==> config.mk <==
export PLATFORM = ihp-sg13g2
export DESIGN_NAME = uart_rx_pkt_reader
export DESIGN_NICKNAME = d
export VERILOG_FILES = /design/src/rtl/uart_rx_pkt_reader.sv
export SDC_FILE = /design/constraint.sdc
export NUM_CORES = 1
export LEC_CHECK = 0
export BUFFER_PORTS_ARGS = -buffer_cell sg13g2_buf_2
export CORE_MARGIN = 22
export CORE_UTILIZATION = 50
export CTS_CLUSTER_SIZE = 7
export DETAILED_ROUTE_END_ITERATION = 6
export GPL_TIMING_DRIVEN = 0
export MAX_ROUTING_LAYER = Metal4
export PLACE_DENSITY = 0.69
export SKIP_LAST_GASP = 1
export SLEW_MARGIN = 40
export SYNTH_ARGS = -nofsm -noshare
export SYNTH_HDL_FRONTEND = slang
export SYNTH_SLANG_ARGS = --single-unit
==> constraint.sdc <==
create_clock -name clk -period 1.8 [get_ports clk]
set_input_delay 0 -clock clk [delete_from_list [all_inputs] [get_ports clk]]
set_output_delay 0 -clock clk [all_outputs]
set_load 0.1 [all_outputs]
==> src/rtl/uart_rx_pkt_reader.sv <==
// uart_rx_pkt_reader
// Drains the UART receive FIFO and rebuilds framed packets of the form
// SOF, LEN, LEN payload bytes, CHK where CHK is the XOR of LEN and every
// payload byte. Validated payloads are replayed on a valid/ready byte stream.
//
// Ports:
//   clk, rst_n   system clock, asynchronous active-low reset
//   flush        synchronous abort back to HUNT (no error reported)
//   rx_empty     UART RX FIFO empty
//   rdata        UART RX FIFO head byte (first-word fall-through)
//   rd           RX FIFO pop (combinational)
//   m_data       output payload byte
//   m_valid      output byte valid
//   m_ready      downstream accepts the byte
//   m_last       final payload byte of the packet
//   m_len        length of the packet being drained
//   pkt_ok       one-cycle pulse: packet validated
//   pkt_err      one-cycle pulse: packet dropped
//   err_code     last error: 1 bad length, 2 bad checksum, 3 timeout
//   err_count    dropped-packet count, saturating at 255
//   busy         reader is not hunting for a start-of-frame byte
module uart_rx_pkt_reader #(
    parameter int             MDW     = 8,
    parameter int             BAW     = 4,
    parameter logic [MDW-1:0] SOF     = 8'hA5,
    parameter int             TOW     = 16,
    parameter int             TIMEOUT = 1000
) (
    input  logic           clk,
    input  logic           rst_n,
    input  logic           flush,
    input  logic           rx_empty,
    input  logic [MDW-1:0] rdata,
    output logic           rd,
    output logic [MDW-1:0] m_data,
    output logic           m_valid,
    input  logic           m_ready,
    output logic           m_last,
    output logic [BAW:0]   m_len,
    output logic           pkt_ok,
    output logic           pkt_err,
    output logic [1:0]     err_code,
    output logic [7:0]     err_count,
    output logic           busy
);

    typedef enum logic [2:0] {
        ST_HUNT  = 3'd0,
        ST_LEN   = 3'd1,
        ST_PAY   = 3'd2,
        ST_CHK   = 3'd3,
        ST_DRAIN = 3'd4
    } state_t;

    localparam logic [BAW:0]   ONE_L     = (BAW+1)'(1);
    localparam logic [MDW:0]   MAX_LEN_V = (MDW+1)'(2**BAW);
    localparam logic [TOW-1:0] TO_LAST   = TOW'(TIMEOUT - 1);
    localparam logic [TOW-1:0] TO_ONE    = TOW'(1);

    // Running checksum step: XOR fold of one byte into the accumulator.
    function automatic logic [MDW-1:0] chk_fold(input logic [MDW-1:0] acc,
                                                input logic [MDW-1:0] b);
        return acc ^ b;
    endfunction

    // Saturating increment for the dropped-packet counter.
    function automatic logic [7:0] sat_inc(input logic [7:0] cnt);
        return (cnt == 8'hFF) ? cnt : cnt + 8'd1;
    endfunction

    state_t           state_r, state_s;
    logic [BAW:0]     len_r, idx_r, ridx_r, m_len_r;
    logic [MDW-1:0]   chk_r;
    logic [TOW-1:0]   tcnt_r;
    logic [MDW-1:0]   buf_r [0:(2**BAW)-1];
    logic             pkt_ok_r, pkt_err_r;
    logic [1:0]       err_code_r;
    logic [7:0]       err_count_r;

    logic             rd_s, busy_s, m_valid_s, m_last_s;
    logic [MDW-1:0]   m_data_s;
    logic             in_frame_s, len_bad_s, last_pay_s, chk_match_s;
    logic             hs_s, hs_last_s, tmo_s;
    logic             ok_s, err_s;
    logic [1:0]       code_s;

    assign in_frame_s  = (state_r == ST_LEN) || (state_r == ST_PAY) || (state_r == ST_CHK);
    assign len_bad_s   = (rdata == '0) || ({1'b0, rdata} > MAX_LEN_V);
    assign last_pay_s  = ((idx_r + ONE_L) == len_r);
    assign chk_match_s = (rdata == chk_r);
    assign hs_s        = (state_r == ST_DRAIN) && m_ready;
    assign hs_last_s   = hs_s && (ridx_r == (len_r - ONE_L));
    // The timeout fires on the idle cycle that would bring the count to TIMEOUT.
    assign tmo_s       = in_frame_s && !rd_s && (tcnt_r == TO_LAST);

    // State register.
    always_ff @(posedge clk or negedge rst_n) begin
        if (!rst_n) begin
            state_r <= ST_HUNT;
        end else begin
            state_r <= state_s;
        end
    end

    // Next-state logic plus error/accept event decode; flush overrides everything.
    always_comb begin
        state_s = state_r;
        ok_s    = 1'b0;
        err_s   = 1'b0;
        code_s  = 2'd0;
        if (flush) begin
            state_s = ST_HUNT;
        end else begin
            case (state_r)
                ST_HUNT: begin
                    if (rd_s && (rdata == SOF)) begin
                        state_s = ST_LEN;
                    end else begin
                        state_s = ST_HUNT;
                    end
                end
                ST_LEN: begin
                    if (rd_s) begin
                        if (len_bad_s) begin
                            state_s = ST_HUNT;
                            err_s   = 1'b1;
                            code_s  = 2'd1;
                        end else begin
                            state_s = ST_PAY;
                        end
                    end else if (tmo_s) begin
                        state_s = ST_HUNT;
                        err_s   = 1'b1;
                        code_s  = 2'd3;
                    end else begin
                        state_s = ST_LEN;
                    end
                end
                ST_PAY: begin
                    if (rd_s) begin
                        if (last_pay_s) begin
                            state_s = ST_CHK;
                        end else begin
                            state_s = ST_PAY;
                        end
                    end else if (tmo_s) begin
                        state_s = ST_HUNT;
                        err_s   = 1'b1;
                        code_s  = 2'd3;
                    end else begin
                        state_s = ST_PAY;
                    end
                end
                ST_CHK: begin
                    if (rd_s) begin
                        if (chk_match_s) begin
                            state_s = ST_DRAIN;
                            ok_s    = 1'b1;
                        end else begin
                            state_s = ST_HUNT;
                            err_s   = 1'b1;
                            code_s  = 2'd2;
                        end
                    end else if (tmo_s) begin
                        state_s = ST_HUNT;
                        err_s   = 1'b1;
                        code_s  = 2'd3;
                    end else begin
                        state_s = ST_CHK;
                    end
                end
                ST_DRAIN: begin
                    if (hs_last_s) begin
                        state_s = ST_HUNT;
                    end else begin
                        state_s = ST_DRAIN;
                    end
                end
                default: begin
                    state_s = ST_HUNT;
                end
            endcase
        end
    end

    // Output decode from the state register; pops are blocked in reset, flush and DRAIN.
    always_comb begin
        rd_s      = 1'b0;
        busy_s    = 1'b0;
        m_valid_s = 1'b0;
        m_data_s  = '0;
        m_last_s  = 1'b0;
        case (state_r)
            ST_HUNT, ST_LEN, ST_PAY, ST_CHK: begin
                rd_s   = rst_n && !rx_empty && !flush;
                busy_s = (state_r != ST_HUNT);
            end
            ST_DRAIN: begin
                busy_s    = 1'b1;
                m_valid_s = 1'b1;
                m_data_s  = buf_r[ridx_r[BAW-1:0]];
                m_last_s  = (ridx_r == (len_r - ONE_L));
            end
            default: begin
                busy_s = 1'b0;
            end
        endcase
    end

    // Frame datapath: length, checksum, indices, idle counter and status pulses.
    always_ff @(posedge clk or negedge rst_n) begin
        if (!rst_n) begin
            len_r       <= '0;
            idx_r       <= '0;
            ridx_r      <= '0;
            m_len_r     <= '0;
            chk_r       <= '0;
            tcnt_r      <= '0;
            pkt_ok_r    <= 1'b0;
            pkt_err_r   <= 1'b0;
            err_code_r  <= 2'd0;
            err_count_r <= 8'd0;
        end else if (flush) begin
            idx_r     <= '0;
            ridx_r    <= '0;
            tcnt_r    <= '0;
            pkt_ok_r  <= 1'b0;
            pkt_err_r <= 1'b0;
        end else begin
            pkt_ok_r  <= ok_s;
            pkt_err_r <= err_s;
            if (err_s) begin
                err_code_r  <= code_s;
                err_count_r <= sat_inc(err_count_r);
            end
            if (rd_s || err_s || !in_frame_s) begin
                tcnt_r <= '0;
            end else begin
                tcnt_r <= tcnt_r + TO_ONE;
            end
            if ((state_r == ST_LEN) && rd_s) begin
                len_r <= rdata[BAW:0];
                chk_r <= rdata;
                idx_r <= '0;
            end
            if ((state_r == ST_PAY) && rd_s) begin
                chk_r <= chk_fold(chk_r, rdata);
                idx_r <= idx_r + ONE_L;
            end
            if (ok_s) begin
                ridx_r  <= '0;
                m_len_r <= len_r;
            end else if (hs_s) begin
                ridx_r <= hs_last_s ? '0 : (ridx_r + ONE_L);
            end
        end
    end

    // Payload buffer; contents are only observed in DRAIN so it needs no reset.
    always_ff @(posedge clk) begin
        if ((state_r == ST_PAY) && rd_s) begin
            buf_r[idx_r[BAW-1:0]] <= rdata;
        end
    end

    assign rd        = rd_s;
    assign busy      = busy_s;
    assign m_valid   = m_valid_s;
    assign m_data    = m_data_s;
    assign m_last    = m_last_s;
    assign m_len     = m_len_r;
    assign pkt_ok    = pkt_ok_r;
    assign pkt_err   = pkt_err_r;
    assign err_code  = err_code_r;
    assign err_count = err_count_r;

endmodule

# After elaboration in Yosys (flattened, before gate mapping)
# Memories as Yosys holds them, arrays and structs flattened.
# Cells that the tools add are included.
dict set report word_totals {
  latchBits 0
  mem_bits_rw 128
  romBits 0
  output_inout_bits 29
  n_memories 1
  elab_cells 113
  ff_bits 59
  in_bits 13
}
dict set report classes {
  n_eq_ne 10
  addsub 5
  n_mux 52
  n_mul 0
  div_mod_pow 0
  bitwise 3
  magnitude_cmp 1
  shift 0
  n_reduce_logical 30
}
# name depth width read_ports rd_clocked_by_memory_dff write_ports line_no
set mem_list {}
lappend mem_list {buf_r 16 8 1 0 1 75} ;# logic [MDW-1:0] buf_r [0:(2**BAW)-1];
# cell n
set ops {}
lappend ops {{5-bit 2-to-1 mux} 7}
lappend ops {{16-bit 2-to-1 mux} 2}
lappend ops {{8-bit 2-to-1 mux} 3}
lappend ops {{1-bit 2-to-1 mux} 22}
lappend ops {{3-bit 2-to-1 mux} 6}
lappend ops {{16-bit by 1-bit adder with 16-bit output (second input constant)} 1}
lappend ops {{16-bit by 10-bit equality test with 1-bit output (second input constant)} 1}
lappend ops {{8-bit equality test (second input constant)} 2}
lappend ops {{2-bit 2-to-1 mux} 8}
lappend ops {{3-bit one-hot mux with 5 select lines} 1}
lappend ops {{5-bit by 1-bit adder with 5-bit output (second input constant)} 2}
lappend ops {{5-bit equality test} 2}
lappend ops {{1-bit logical AND} 9}
lappend ops {{3-bit nonzero test} 3}
lappend ops {{8-bit by 1-bit adder with 8-bit output (second input constant)} 1}
lappend ops {{8-bit equality test} 1}
lappend ops {{8-bit by 5-bit greater-than comparator with 1-bit output (second input constant)} 1}
lappend ops {{8-bit logical NOT} 1}
lappend ops {{2-bit AND reduction} 4}
lappend ops {{8-bit XOR} 1}
lappend ops {{3-bit by 2-bit equality test with 1-bit output (second input constant)} 2}
lappend ops {{2-bit one-hot mux with 3 select lines} 1}
lappend ops {{1-bit logical OR} 5}
lappend ops {{5-bit by 1-bit subtractor with 5-bit output (second input constant)} 1}
lappend ops {{other kinds (10)} 14}

# Logic depth before layout (Yosys ltp)
# Gate-level depths: netlist (run 1).
dict set report logic_depth {
  word_depth 15
  mapped_depth 11
  depth_no_buf 7
}

# Worst setup path after synthesis (run 1)
# Ideal clock, no wire load.
dict set report synth_path {
  path_kind {register -> register}
  start {register state_r[2]}
  end {memory buf_r[3][1]}
  setup_slack_ns 0.111
  required_time_ns 1.678
  synth_period_minus_slack_ns 1.689
  path_stages_with_launch 9
  arrival_ns 1.567
  n_path_buf 3
  setup_ns 0.122
  path_cell_list {dfrbpq_1 -> buf_4 -> nand2b_1 -> nor2_2 -> nand3_1 -> buf_2 -> nor4_1 -> buf_2 -> mux2_1}
}
dict set report synth_via {
  elab_chain_len 6
  word_cells_on_any_way 9
  cone_classes {eq/ne (3); mux (3); reduce/logical (3)}
}
# element line_no
set synth_lines {}
lappend synth_lines {{start: declaration} 71} ;# state_t state_r, state_s;
lappend synth_lines {{start signal: assignment} 101} ;# state_r <= state_s;
lappend synth_lines {{3-bit by 1-bit equality test with 1-bit output, or another cell as far along} 193} ;# case (state_r)
lappend synth_lines {{4-bit OR reduction *} 193}
lappend synth_lines {{1-bit 2-to-1 mux *} 193}
lappend synth_lines {{net rd} 34} ;# output logic rd,
lappend synth_lines {{1-bit logical AND *} 261} ;# if ((state_r == ST_PAY) && rd_s) begin
lappend synth_lines {{1-bit 2-to-1 mux *} 261}
lappend synth_lines {{1-bit 2-to-1 mux (implied by the code) *} 262} ;# buf_r[idx_r[BAW-1:0]] <= rdata;
lappend synth_lines {{end: declaration} 75}
# Mark *: on every way through the listed nets, which the timed path passes. The rest lies on a longest branch.

# Worst setup path after layout (run 1)
dict set report layout_path {
  start {register ridx_r[0]}
  end {output port m_data[2]}
}
dict set report layout_via {
  elab_chain_len 2
}
# element line_no
set layout_lines {}
lappend layout_lines {{start: declaration} 72} ;# logic [BAW:0] len_r, idx_r, ridx_r, m_len_r;
lappend layout_lines {{start signal: assignment} 254} ;# ridx_r <= hs_last_s ? '0 : (ridx_r + ONE_L);
lappend layout_lines {{memory read 16 x 8 bit} -}
lappend layout_lines {{8-bit 2-to-1 mux} 193}
lappend layout_lines {{end: declaration} 35} ;# output logic [MDW-1:0] m_data,
# No other way between the ends.

==> results.cfg, run 1 <==
[floorplan]
core_region_area_sq_um = 33000
ios = 42
fp-row-count = 48
tapCellCount = 0
dieArea_sq_um = 51300
dieWidth_um = 226
start_util = 0.504
fp.dieH_um = 226

[cells_and_area]
diodes = 0
layout-drive-gt1-share = 0.134
most-common-layout-cells = 186 x dfrbpq_1, 137 x mux2_1, 128 x tiehi, 91 x buf_1, 50 x buf_2
area_delta_synth_final_pct = 22.3
final_util = 0.616
regArea_sq_um = 9160
fin_area_sq_um = 20300
n_fill_cell = 1553
multi_input_area_sq_um = 6800
final_cells = 1017
final_common_cell = dfrbpq_1
nNetsFinal = 1027

[cts]
cts_sinks = 187
clk_pin_slew_ns = 0.03
numCtsBuffers = 49
htree_levels = 5
clockBufferDepth = 3
cts_root_buffer = buf_8
cts_tree = built
insertion_delay_ns = 0.38

[global_route]
grt_use_metal4 = 0
antenna_found_initial = 0
use_metal3 = 0.131
grt_pass1_wl_mm = 45.7
grt_max_degree = 17
metal2_usage = 0.188
grt_pass1_vias = 6535
grt-ovfl-total = 0
grt-busiest-layer = Metal2
grt.total_usage = 0.108

[power_and_ir_drop]
leakagePower_nw = 939
powerDensity_nw_per_um2 = 483
ir_drop_uv = 7060
power_mw = 9.84

[placed_design]
dp.cells = 946
place_ws_ns = -0.461
dpl_cell_area_sq_um = 18300
hpwl_mm = 21.7
place.port_buffers = 39
gp_congestion = 0.637

[sta]
finalSetupTns_ns = 0
finalHoldViolations = 0
timing.final.crit_share = 0.953
tightest_slew_ns = 0.325
max_freq_mhz = 583
grt_setup_unrepaired = true
drv_fanout = 1
worst_slack_ns = 0.0838
slew_violations = 0
skew_ns = 0.0111
setup_violations = 0
fin_crit_ns = 1.72
relSlewSlack = 0.870
whs_ns = 0.0605

[logic_synthesis]
syn-cell-area_sq_um = 16600
avgSynthCellArea_sq_um = 22.9
syn_inst = 727
ys_ff_latch = 187
yosys_warnings = 1
synth.yosys.seq_area_share = 0.550
netlist-cell-type-count = 33

[drt]
num_vias = 6096
metal4_wirelength_um = 473
viasPerCell = 5.99
routedWlPerCell_um = 29.2
drt-metal2-wl_mm = 15.6
wl_metal3_mm = 13.6
dr.first_iter.drc_count = 249
antenna_left = 0
drt_first_pass_iters = 4
drt-total-wl_mm = 29.7
drc = 0

[critical_path]
cp_slowest_stage_delay_ns = 0.26
slowest_stage = mux4_1
cpMostUsedCell = buf_8
crit_buf_inv = 5
crit_type = register to output pin
cp-end-kind = output pin
critPathLaunchType = register
crit_arrival_ns = 1.72
required_ns = 1.80
worstPathMaxFanout = 8
crit_family = buffers and inverters
path_cells = buf_8, buf_8, buf_4, buf_8, mux4_1, mux4_1, and2_2, buf_8

[status]
outcome = complete, but fails checks
violations = max-fanout violations

[job]
cap_violations = 0

[worst_hold_path]
hold_path_class = input port to register
-- synth_stat cells, drive strengths merged --
master / count / area [sq um]
inv: 14 / 76.2
xnor2: 28 / 406
or2: 6 / 54.4
nor2: 37 / 272
dfrbpq: 187 / 9160
and3: 7 / 88.9
mux4: 40 / 1520
nor4: 14 / 185
nand4: 14 / 152
nor3: 17 / 161
nand2b: 6 / 54.4
and2: 12 / 109
tiehi: 1 / 7.26
mux2: 137 / 2490
and4: 1 / 14.5
xor2: 10 / 145
nand2: 31 / 225
or3: 2 / 25.4
nand3: 28 / 254
a21o: 7 / 88.9
buf: 72 / 611
o21ai: 22 / 200
nand3b: 5 / 63.5
a21oi: 17 / 154
a22oi: 4 / 43.4
nor2b: 7 / 63.5
a221oi: 1 / 14.5
-- worst paths after layout --
check                      cells past startpoint                endpoint                   start  slack [ns]
setup reg to reg                               9   buf_r[1][1]$_DFFE_PP_    state_r[2]$_DFF_PN0_        0.15
max in group asynchronous                      3       pkt_err$_DFF_PN0_                   rst_n        1.36
hold reg to reg                                2  buf_r[12][6]$_DFFE_PP_  buf_r[12][6]$_DFFE_PP_        0.29
setup / recovery                               8               m_data[2]   ridx_r[0]$_DFFE_PN0P_        0.08
hold / removal                                 6    state_r[1]$_DFF_PN0_                rx_empty        0.06
min in group asynchronous                      2    chk_r[3]$_DFFE_PN0P_                   rst_n        0.10
-- power breakdown --
group,internal [mW],switching (mW)
combinational,0.0756,0.163
clock,2.65,1.30
sequential,5.64,0.00902
total,8.36,1.47
-- state kept, by name (all words and copies together) (netlist names) --
signal / count
ridx_r: 5
pkt_err: 1
err_count: 8
idx_r: 5
tcnt_r: 16
m_len: 5
chk_r: 8
buf_r: 128
pkt_ok: 1
state_r: 3
err_code: 2
len_r: 5
-- routing by layer --
metal | vias to the layer above | share of wire
Metal2 | 2785 | 0.53
Metal4 | 0 | 0.016
Metal3 | 84 | 0.46
Metal5 | - | 0
Metal1 | 3227 | -
-- cell type report --
class,instances,area share
Tie cell,128,0.0457
Timing Repair Buffer,110,0.0580
Multi-Input combinational cell,453,0.334
Inverter,14,0.00375
Buffer,71,0.0326
Clock inverter,5,0.00134
Sequential cell,187,0.450
Clock buffer,49,0.0739
-- tightest hold or removal path: cells and delay by family --
family                 cells  cell delay (ns)
buffers and inverters      2             0.15
AOI/OAI and AO/OA          1             0.08
and+or+nand+nor            3             0.17
-- repair_timing --
item | CTS | global route
setup buffers | 0 | 6
setup endpoints to repair | 11 | 53
hold buffers | 12 | 0
resized for setup | 35 | 19
pin swaps | 0 | 5
endpoints found under the hold margin | 37 | 0
-- kinds of logic after synthesis --
| group | count (synthesis) | synth area share |
|---|---|---|
| buffers and inverters | 86 | 0.0413 |
| AOI/OAI and AO/OA | 51 | 0.0301 |
| muxes | 177 | 0.241 |
| and+or+nand+nor | 187 | 0.104 |
| DFF | 187 | 0.550 |
| other | 1 | 0.000436 |
| xor gates and xnor gates | 38 | 0.0331 |
Power figures use the tool's default switching activity.
==> run 2: changes to the inputs <==
--- a/config.mk
+++ b/config.mk
@@ -13,6 +13,7 @@
 export GPL_TIMING_DRIVEN = 0
 export MAX_ROUTING_LAYER = Metal4
 export PLACE_DENSITY = 0.69
+export REMOVE_ABC_BUFFERS = 1
 export SKIP_LAST_GASP = 1
 export SLEW_MARGIN = 40
 export SYNTH_ARGS = -nofsm -noshare
==> results.cfg, run 2 (synthesis results as in run 1) <==
[status]
outcome = complete, but fails checks
violations = max-fanout violations

[cells_and_area]
most-common-layout-cells = 187 x dfrbpq_1, 137 x mux2_1, 128 x tiehi, 65 x buf_1, 48 x buf_2
nNetsFinal = 993
largest_register_ffs = 128
layout-drive-gt1-share = 0.143
final_common_cell = dfrbpq_1
area_delta_synth_final_pct = 20.5
n_fill_cell = 1560
fin_area_sq_um = 20100
diodes = 0

[critical_path]
required_ns = 1.80
r2r_cells = 7
worstPathMaxFanout = 8
critPathLaunchType = register
rr_endpoint = buf_r[14][0]$_DFFE_PP_
crit_arrival_ns = 1.71
timing.reg2reg.setup_slack_ns = 0.14
cp_slowest_stage_delay_ns = 0.20
crit_type = register to output pin
slowest_stage = dfrbpq_1
path_cells = buf_2, xnor2_1, mux2_1, o21ai_1, nand2_2, nor2_1, buf_4
cp-end-kind = output pin
r2r-start = state_r[2]$_DFF_PN0_

[global_route]
grt_pass1_wl_mm = 49.7
grt-ovfl-total = 0
grt_pass1_vias = 6784
antenna_found_initial = 0
grt_max_degree = 17
grt.total_usage = 0.118

[floorplan]
tapCellCount = 0
ios = 42
fp.dieH_um = 226
dieWidth_um = 226
start_util = 0.504
dieArea_sq_um = 51300
core_region_area_sq_um = 33000
fp-row-count = 48

[placed_design]
gp_congestion = 0.606
place_ws_ns = -1.18
hpwl_mm = 23.2
place.port_buffers = 41
dpl_cell_area_sq_um = 17900

[drt]
wl_metal3_mm = 13.7
antenna_left = 0
metal4_wirelength_mm = 1.18
drt_first_pass_iters = 5
viasPerCell = 6.39
num_vias = 6285
drt-metal2-wl_mm = 17.5
drc = 0
routedWlPerCell_um = 33.0
drt-total-wl_mm = 32.4
dr.first_iter.drc_count = 305

[worst_hold_path]
min_from = rdata[5]
hold_end = chk_r[5]$_DFFE_PN0P_
whs_path_depth = 4
hold_path_class = input port to register

[cts]
cts_tree = built
cts_root_buffer = buf_8
htree_levels = 5
clk_pin_slew_ns = 0.03
numCtsBuffers = 49
insertion_delay_ns = 0.37
cts_sinks = 187
clockBufferDepth = 3

[sta]
tightest_slew_ns = 0.466
slew_violations = 0
skew_ns = 0.00401
drv_fanout = 1
relSlewSlack = 0.814
timing.final.crit_share = 0.951
max_freq_mhz = 584
worst_slack_ns = 0.0888
fin_crit_ns = 1.71
finalHoldViolations = 0
setup_violations = 0

[power_and_ir_drop]
ir_drop_uv = 9470
leakagePower_nw = 951
powerDensity_nw_per_um2 = 490

[job]
cap_violations = 0
## run 2: cell types whose count changed in the layout (fill, tap and decap cells not counted), sizes merged
cell / before / now
dlygate4sd3: 12 / 7
buf: 218 / 189
## run 2: cell type report
class	count	area, sq um	area share
clock buffers	49	1500	0.0750
clock inverters	5	27.2	0.00136
inverters	14	76.2	0.00380
multi-input cells	453	6870	0.343
flip-flops and latches	187	9160	0.457
tie cells	128	929	0.0463
repair buffers	147	1490	0.0741
## run 2: critical path, delay by kind of cell (launching register included)
kind,cells,cell delay [ns]
flops,1,0.20
buf+inv,2,0.38
mux,1,0.20
xor+xnor,1,0.18
compound gates,1,0.14
simple gates,2,0.24
## run 2: per-layer routing
| metal | GRT usage | vias up | part of all wire |
|---|---|---|---|
| Metal3 | 0.129 | 145 | 0.42 |
| Metal5 | - | - | 0 |
| Metal1 | - | 3160 | - |
| Metal4 | 0.00588 | 0 | 0.037 |
| Metal2 | 0.217 | 2980 | 0.54 |
## run 2: what timing repair did
item | 4_1_cts | 5_1_grt
pin swaps | 14 | 0
setup buffers | 18 | 0
setup endpoints to repair | 113 | 101
hold endpoints to repair | 10 | 0
hold buffers | 7 | 0
resized for setup | 29 | 15
## run 2: worst max-delay path by stage
| stage | cells past startpoint | startpoint | slack [ns] | end |
|---|---|---|---|---|
| global route | 7 | ridx_r[3]$_DFFE_PN0P_ | -0.007 | m_last |
| finish | 7 | ridx_r[3]$_DFFE_PN0P_ | 0.09 | m_last |
| detailed placement | 9 | rst_n | -1.18 | buf_r[1][2]$_DFFE_PP_ |
| CTS | 6 | ridx_r[0]$_DFFE_PN0P_ | 0.01 | m_data[3] |
| floorplan | 5 | ridx_r[0]$_DFFE_PN0P_ | -0.48 | m_last |
| global placement | 6 | rst_n | -1.52 | buf_r[5][2]$_DFFE_PP_ |
## run 2: report_power, final
part           switching [mW]  internal [mW]
clock                    1.30           2.65
combinational           0.162         0.0662
sequential             0.0145           5.64
total                    1.47           8.35
## run 2: per-stage QoR
stage           TNS, ns  hold WS [ns]   util  power [mW]  instances
2_1_floorplan    -28.47        0.0527      -        5.81        782
3_3_place_gp    -191.16         0.205  0.525        5.89        823
3_5_place_dp     -96.22         0.208  0.543        5.92        904
4_1_cts               0       0.00172  0.606        9.84        983
5_1_grt        -0.00738        0.0265  0.608        10.1        983
6_report              0        0.0120  0.608        9.83        983
==> run 3: changes to the inputs <==
--- a/config.mk
+++ b/config.mk
@@ -12,7 +12,7 @@
 export DETAILED_ROUTE_END_ITERATION = 6
 export GPL_TIMING_DRIVEN = 0
 export MAX_ROUTING_LAYER = Metal4
-export PLACE_DENSITY = 0.69
+export PLACE_DENSITY = 0.67
 export REMOVE_ABC_BUFFERS = 1
 export SKIP_LAST_GASP = 1
 export SLEW_MARGIN = 40
==> results.cfg, run 3 (synthesis results as in run 1) <==
[critical_path]
path_cells = nand2b_2, nor4_2, buf_1, nand4_1, buf_1, mux2_1
cp-end-kind = register
required_ns = 2.05
cp_slowest_stage_delay_ns = 0.29
cpMostUsedCell = buf_1
critPathLaunch = state_r[2]$_DFF_PN0_
crit_buf_inv = 2
timing.reg2reg.setup_slack_ns = 0.12
crit_arrival_ns = 1.94
worstPathMaxFanout = 8
critPathLaunchType = register
rr_endpoint = buf_r[14][2]$_DFFE_PP_
r2r-start = state_r[2]$_DFF_PN0_
r2r_cells = 6
crit_family = simple AND/OR/NAND/NOR gates
worst-path-stages = 6
crit_type = register to register
slowest_stage = nand4_1

[drt]
antenna_left = 0
metal4_wirelength_um = 978
drt-total-wl_mm = 32.0
drt-metal2-wl_mm = 17.1
dr.first_iter.drc_count = 271
viasPerCell = 6.35
drc = 0
routedWlPerCell_um = 32.5
num_vias = 6247
wl_metal3_mm = 13.9
drt_first_pass_iters = 4

[placed_design]
gp_congestion = 0.594
dp.cells = 903
place.port_buffers = 41
hpwl_mm = 22.9
place_ws_ns = -1.03

[floorplan]
ios = 42
tapCellCount = 0
fp-row-count = 48
dieWidth_um = 226
fp.dieH_um = 226
core_region_area_sq_um = 33000
start_util = 0.504
dieArea_sq_um = 51300

[sta]
max_freq_mhz = 594
fin_crit_ns = 1.68
relSlewSlack = 0.814
setup_violations = 0
slew_violations = 0
worst_slack_ns = 0.117
tightest_slew_ns = 0.467
whs_ns = 0.00587
finalSetupTns_ns = 0
skew_ns = 0.0115
finalHoldViolations = 0
drv_fanout = 1
timing.final.crit_share = 0.935

[worst_hold_path]
hold_path_class = input port to register
hold_end = chk_r[2]$_DFFE_PN0P_
min_from = rdata[2]
whs_path_depth = 4

[cells_and_area]
most-common-layout-cells = 186 x dfrbpq_1, 137 x mux2_1, 128 x tiehi, 74 x buf_1, 48 x buf_2
area_delta_synth_final_pct = 20.2
largest_register_ffs = 128
final_common_cell = dfrbpq_1
final_cells = 984
layout-drive-gt1-share = 0.138
nNetsFinal = 994
n_fill_cell = 1568
diodes = 0

[global_route]
grt_pass1_vias = 6589
grt_max_degree = 17
grt.total_usage = 0.116
grt-busiest-layer = Metal2
antenna_found_initial = 0
metal2_usage = 0.205
grt_pass1_wl_mm = 48.7
grt_use_metal4 = 0.00441
grt-ovfl-total = 0
use_metal3 = 0.133

[job]
cap_violations = 0

[status]
violations = max-fanout violations
outcome = complete, but fails checks

[power_and_ir_drop]
ir_drop_uv = 9290
power_frac_clock = 0.403
p_switching_mw = 1.49
p_int_mw = 8.35
combPwrFrac = 0.023
swShare = 0.152
powerDensity_nw_per_um2 = 492
leakagePower_nw = 952
seq_power_share = 0.574

[cts]
numCtsBuffers = 49
htree_levels = 5
cts_root_buffer = buf_8
cts_sinks = 187
clockBufferDepth = 3
cts_tree = built
clk_pin_slew_ns = 0.03
insertion_delay_ns = 0.38
==> run 3: cell count changes in the layout (fill, tap and decap cells not counted) <==
cell	change
buf_1	+9
and3_1	-1
dfrbpq_2	+1
nand2_2	-1
buf_8	+1
nand2_1	+1
buf_4	-7
dlygate4sd3_1	-2
and3_2	+1
dfrbpq_1	-1
==> run 3: layer usage <==
layer,share of wire,vias to the layer above
Metal5,0,-
Metal1,-,3156
Metal4,0.031,0
Metal3,0.44,150
Metal2,0.53,2941
==> run 3: area by class of cell <==
cell class              instances  area (sq um)  share of cell area
repair buffers                148          1440              0.0720
clock inverters                 5          27.2             0.00136
multi-input cells             453          6870               0.343
inverters                      14          76.2             0.00381
flip-flops and latches        187          9160               0.458
clock buffers                  49          1500              0.0752
tie cells                     128           929              0.0464
==> run 3: worst min-delay path: stages <==
cell	delay (ns)
buf_2	0.07
buf_1	0.15
a21oi_1	0.08
nor2_1	0.04
==> run 3: through the flow <==
stage	total power, mW	utilization	cell area, sq um
global route	10.1	0.606	20000
CTS	9.84	0.599	19800
detailed placement	5.92	0.542	17900
global placement	5.89	0.525	17300
finish	9.85	0.606	20000
floorplan	5.81	-	17000
==> run 3: worst max path at each step <==
stage | end | slack [ns]
after floorplan | m_last | -0.48
after global placement | buf_r[5][3]$_DFFE_PP_ | -1.50
after detailed placement | buf_r[0][6]$_DFFE_PP_ | -1.03
after CTS | buf_r[4][6]$_DFFE_PP_ | -0.56
after global routing | tcnt_r[13]$_DFF_PN0_ | -0.009
final | buf_r[14][2]$_DFFE_PP_ | 0.12
==> run 3: power groups by stage <==
stage,sequential [mW],clock [mW],combinational [mW]
CTS,5.66,3.97,0.216
finish,5.66,3.97,0.225
global route,5.66,4.16,0.249
global placement,5.71,0,0.181
floorplan,5.72,0,0.0838
detailed placement,5.71,0,0.210
==> run 3: timing repair <==
item | in CTS | in global routing
setup buffers | 10 | 13
pin swaps | 9 | 7
setup endpoints to repair | 104 | 85
resized for setup | 22 | 16
hold buffers | 4 | 1
endpoints found under the hold margin | 8 | 2
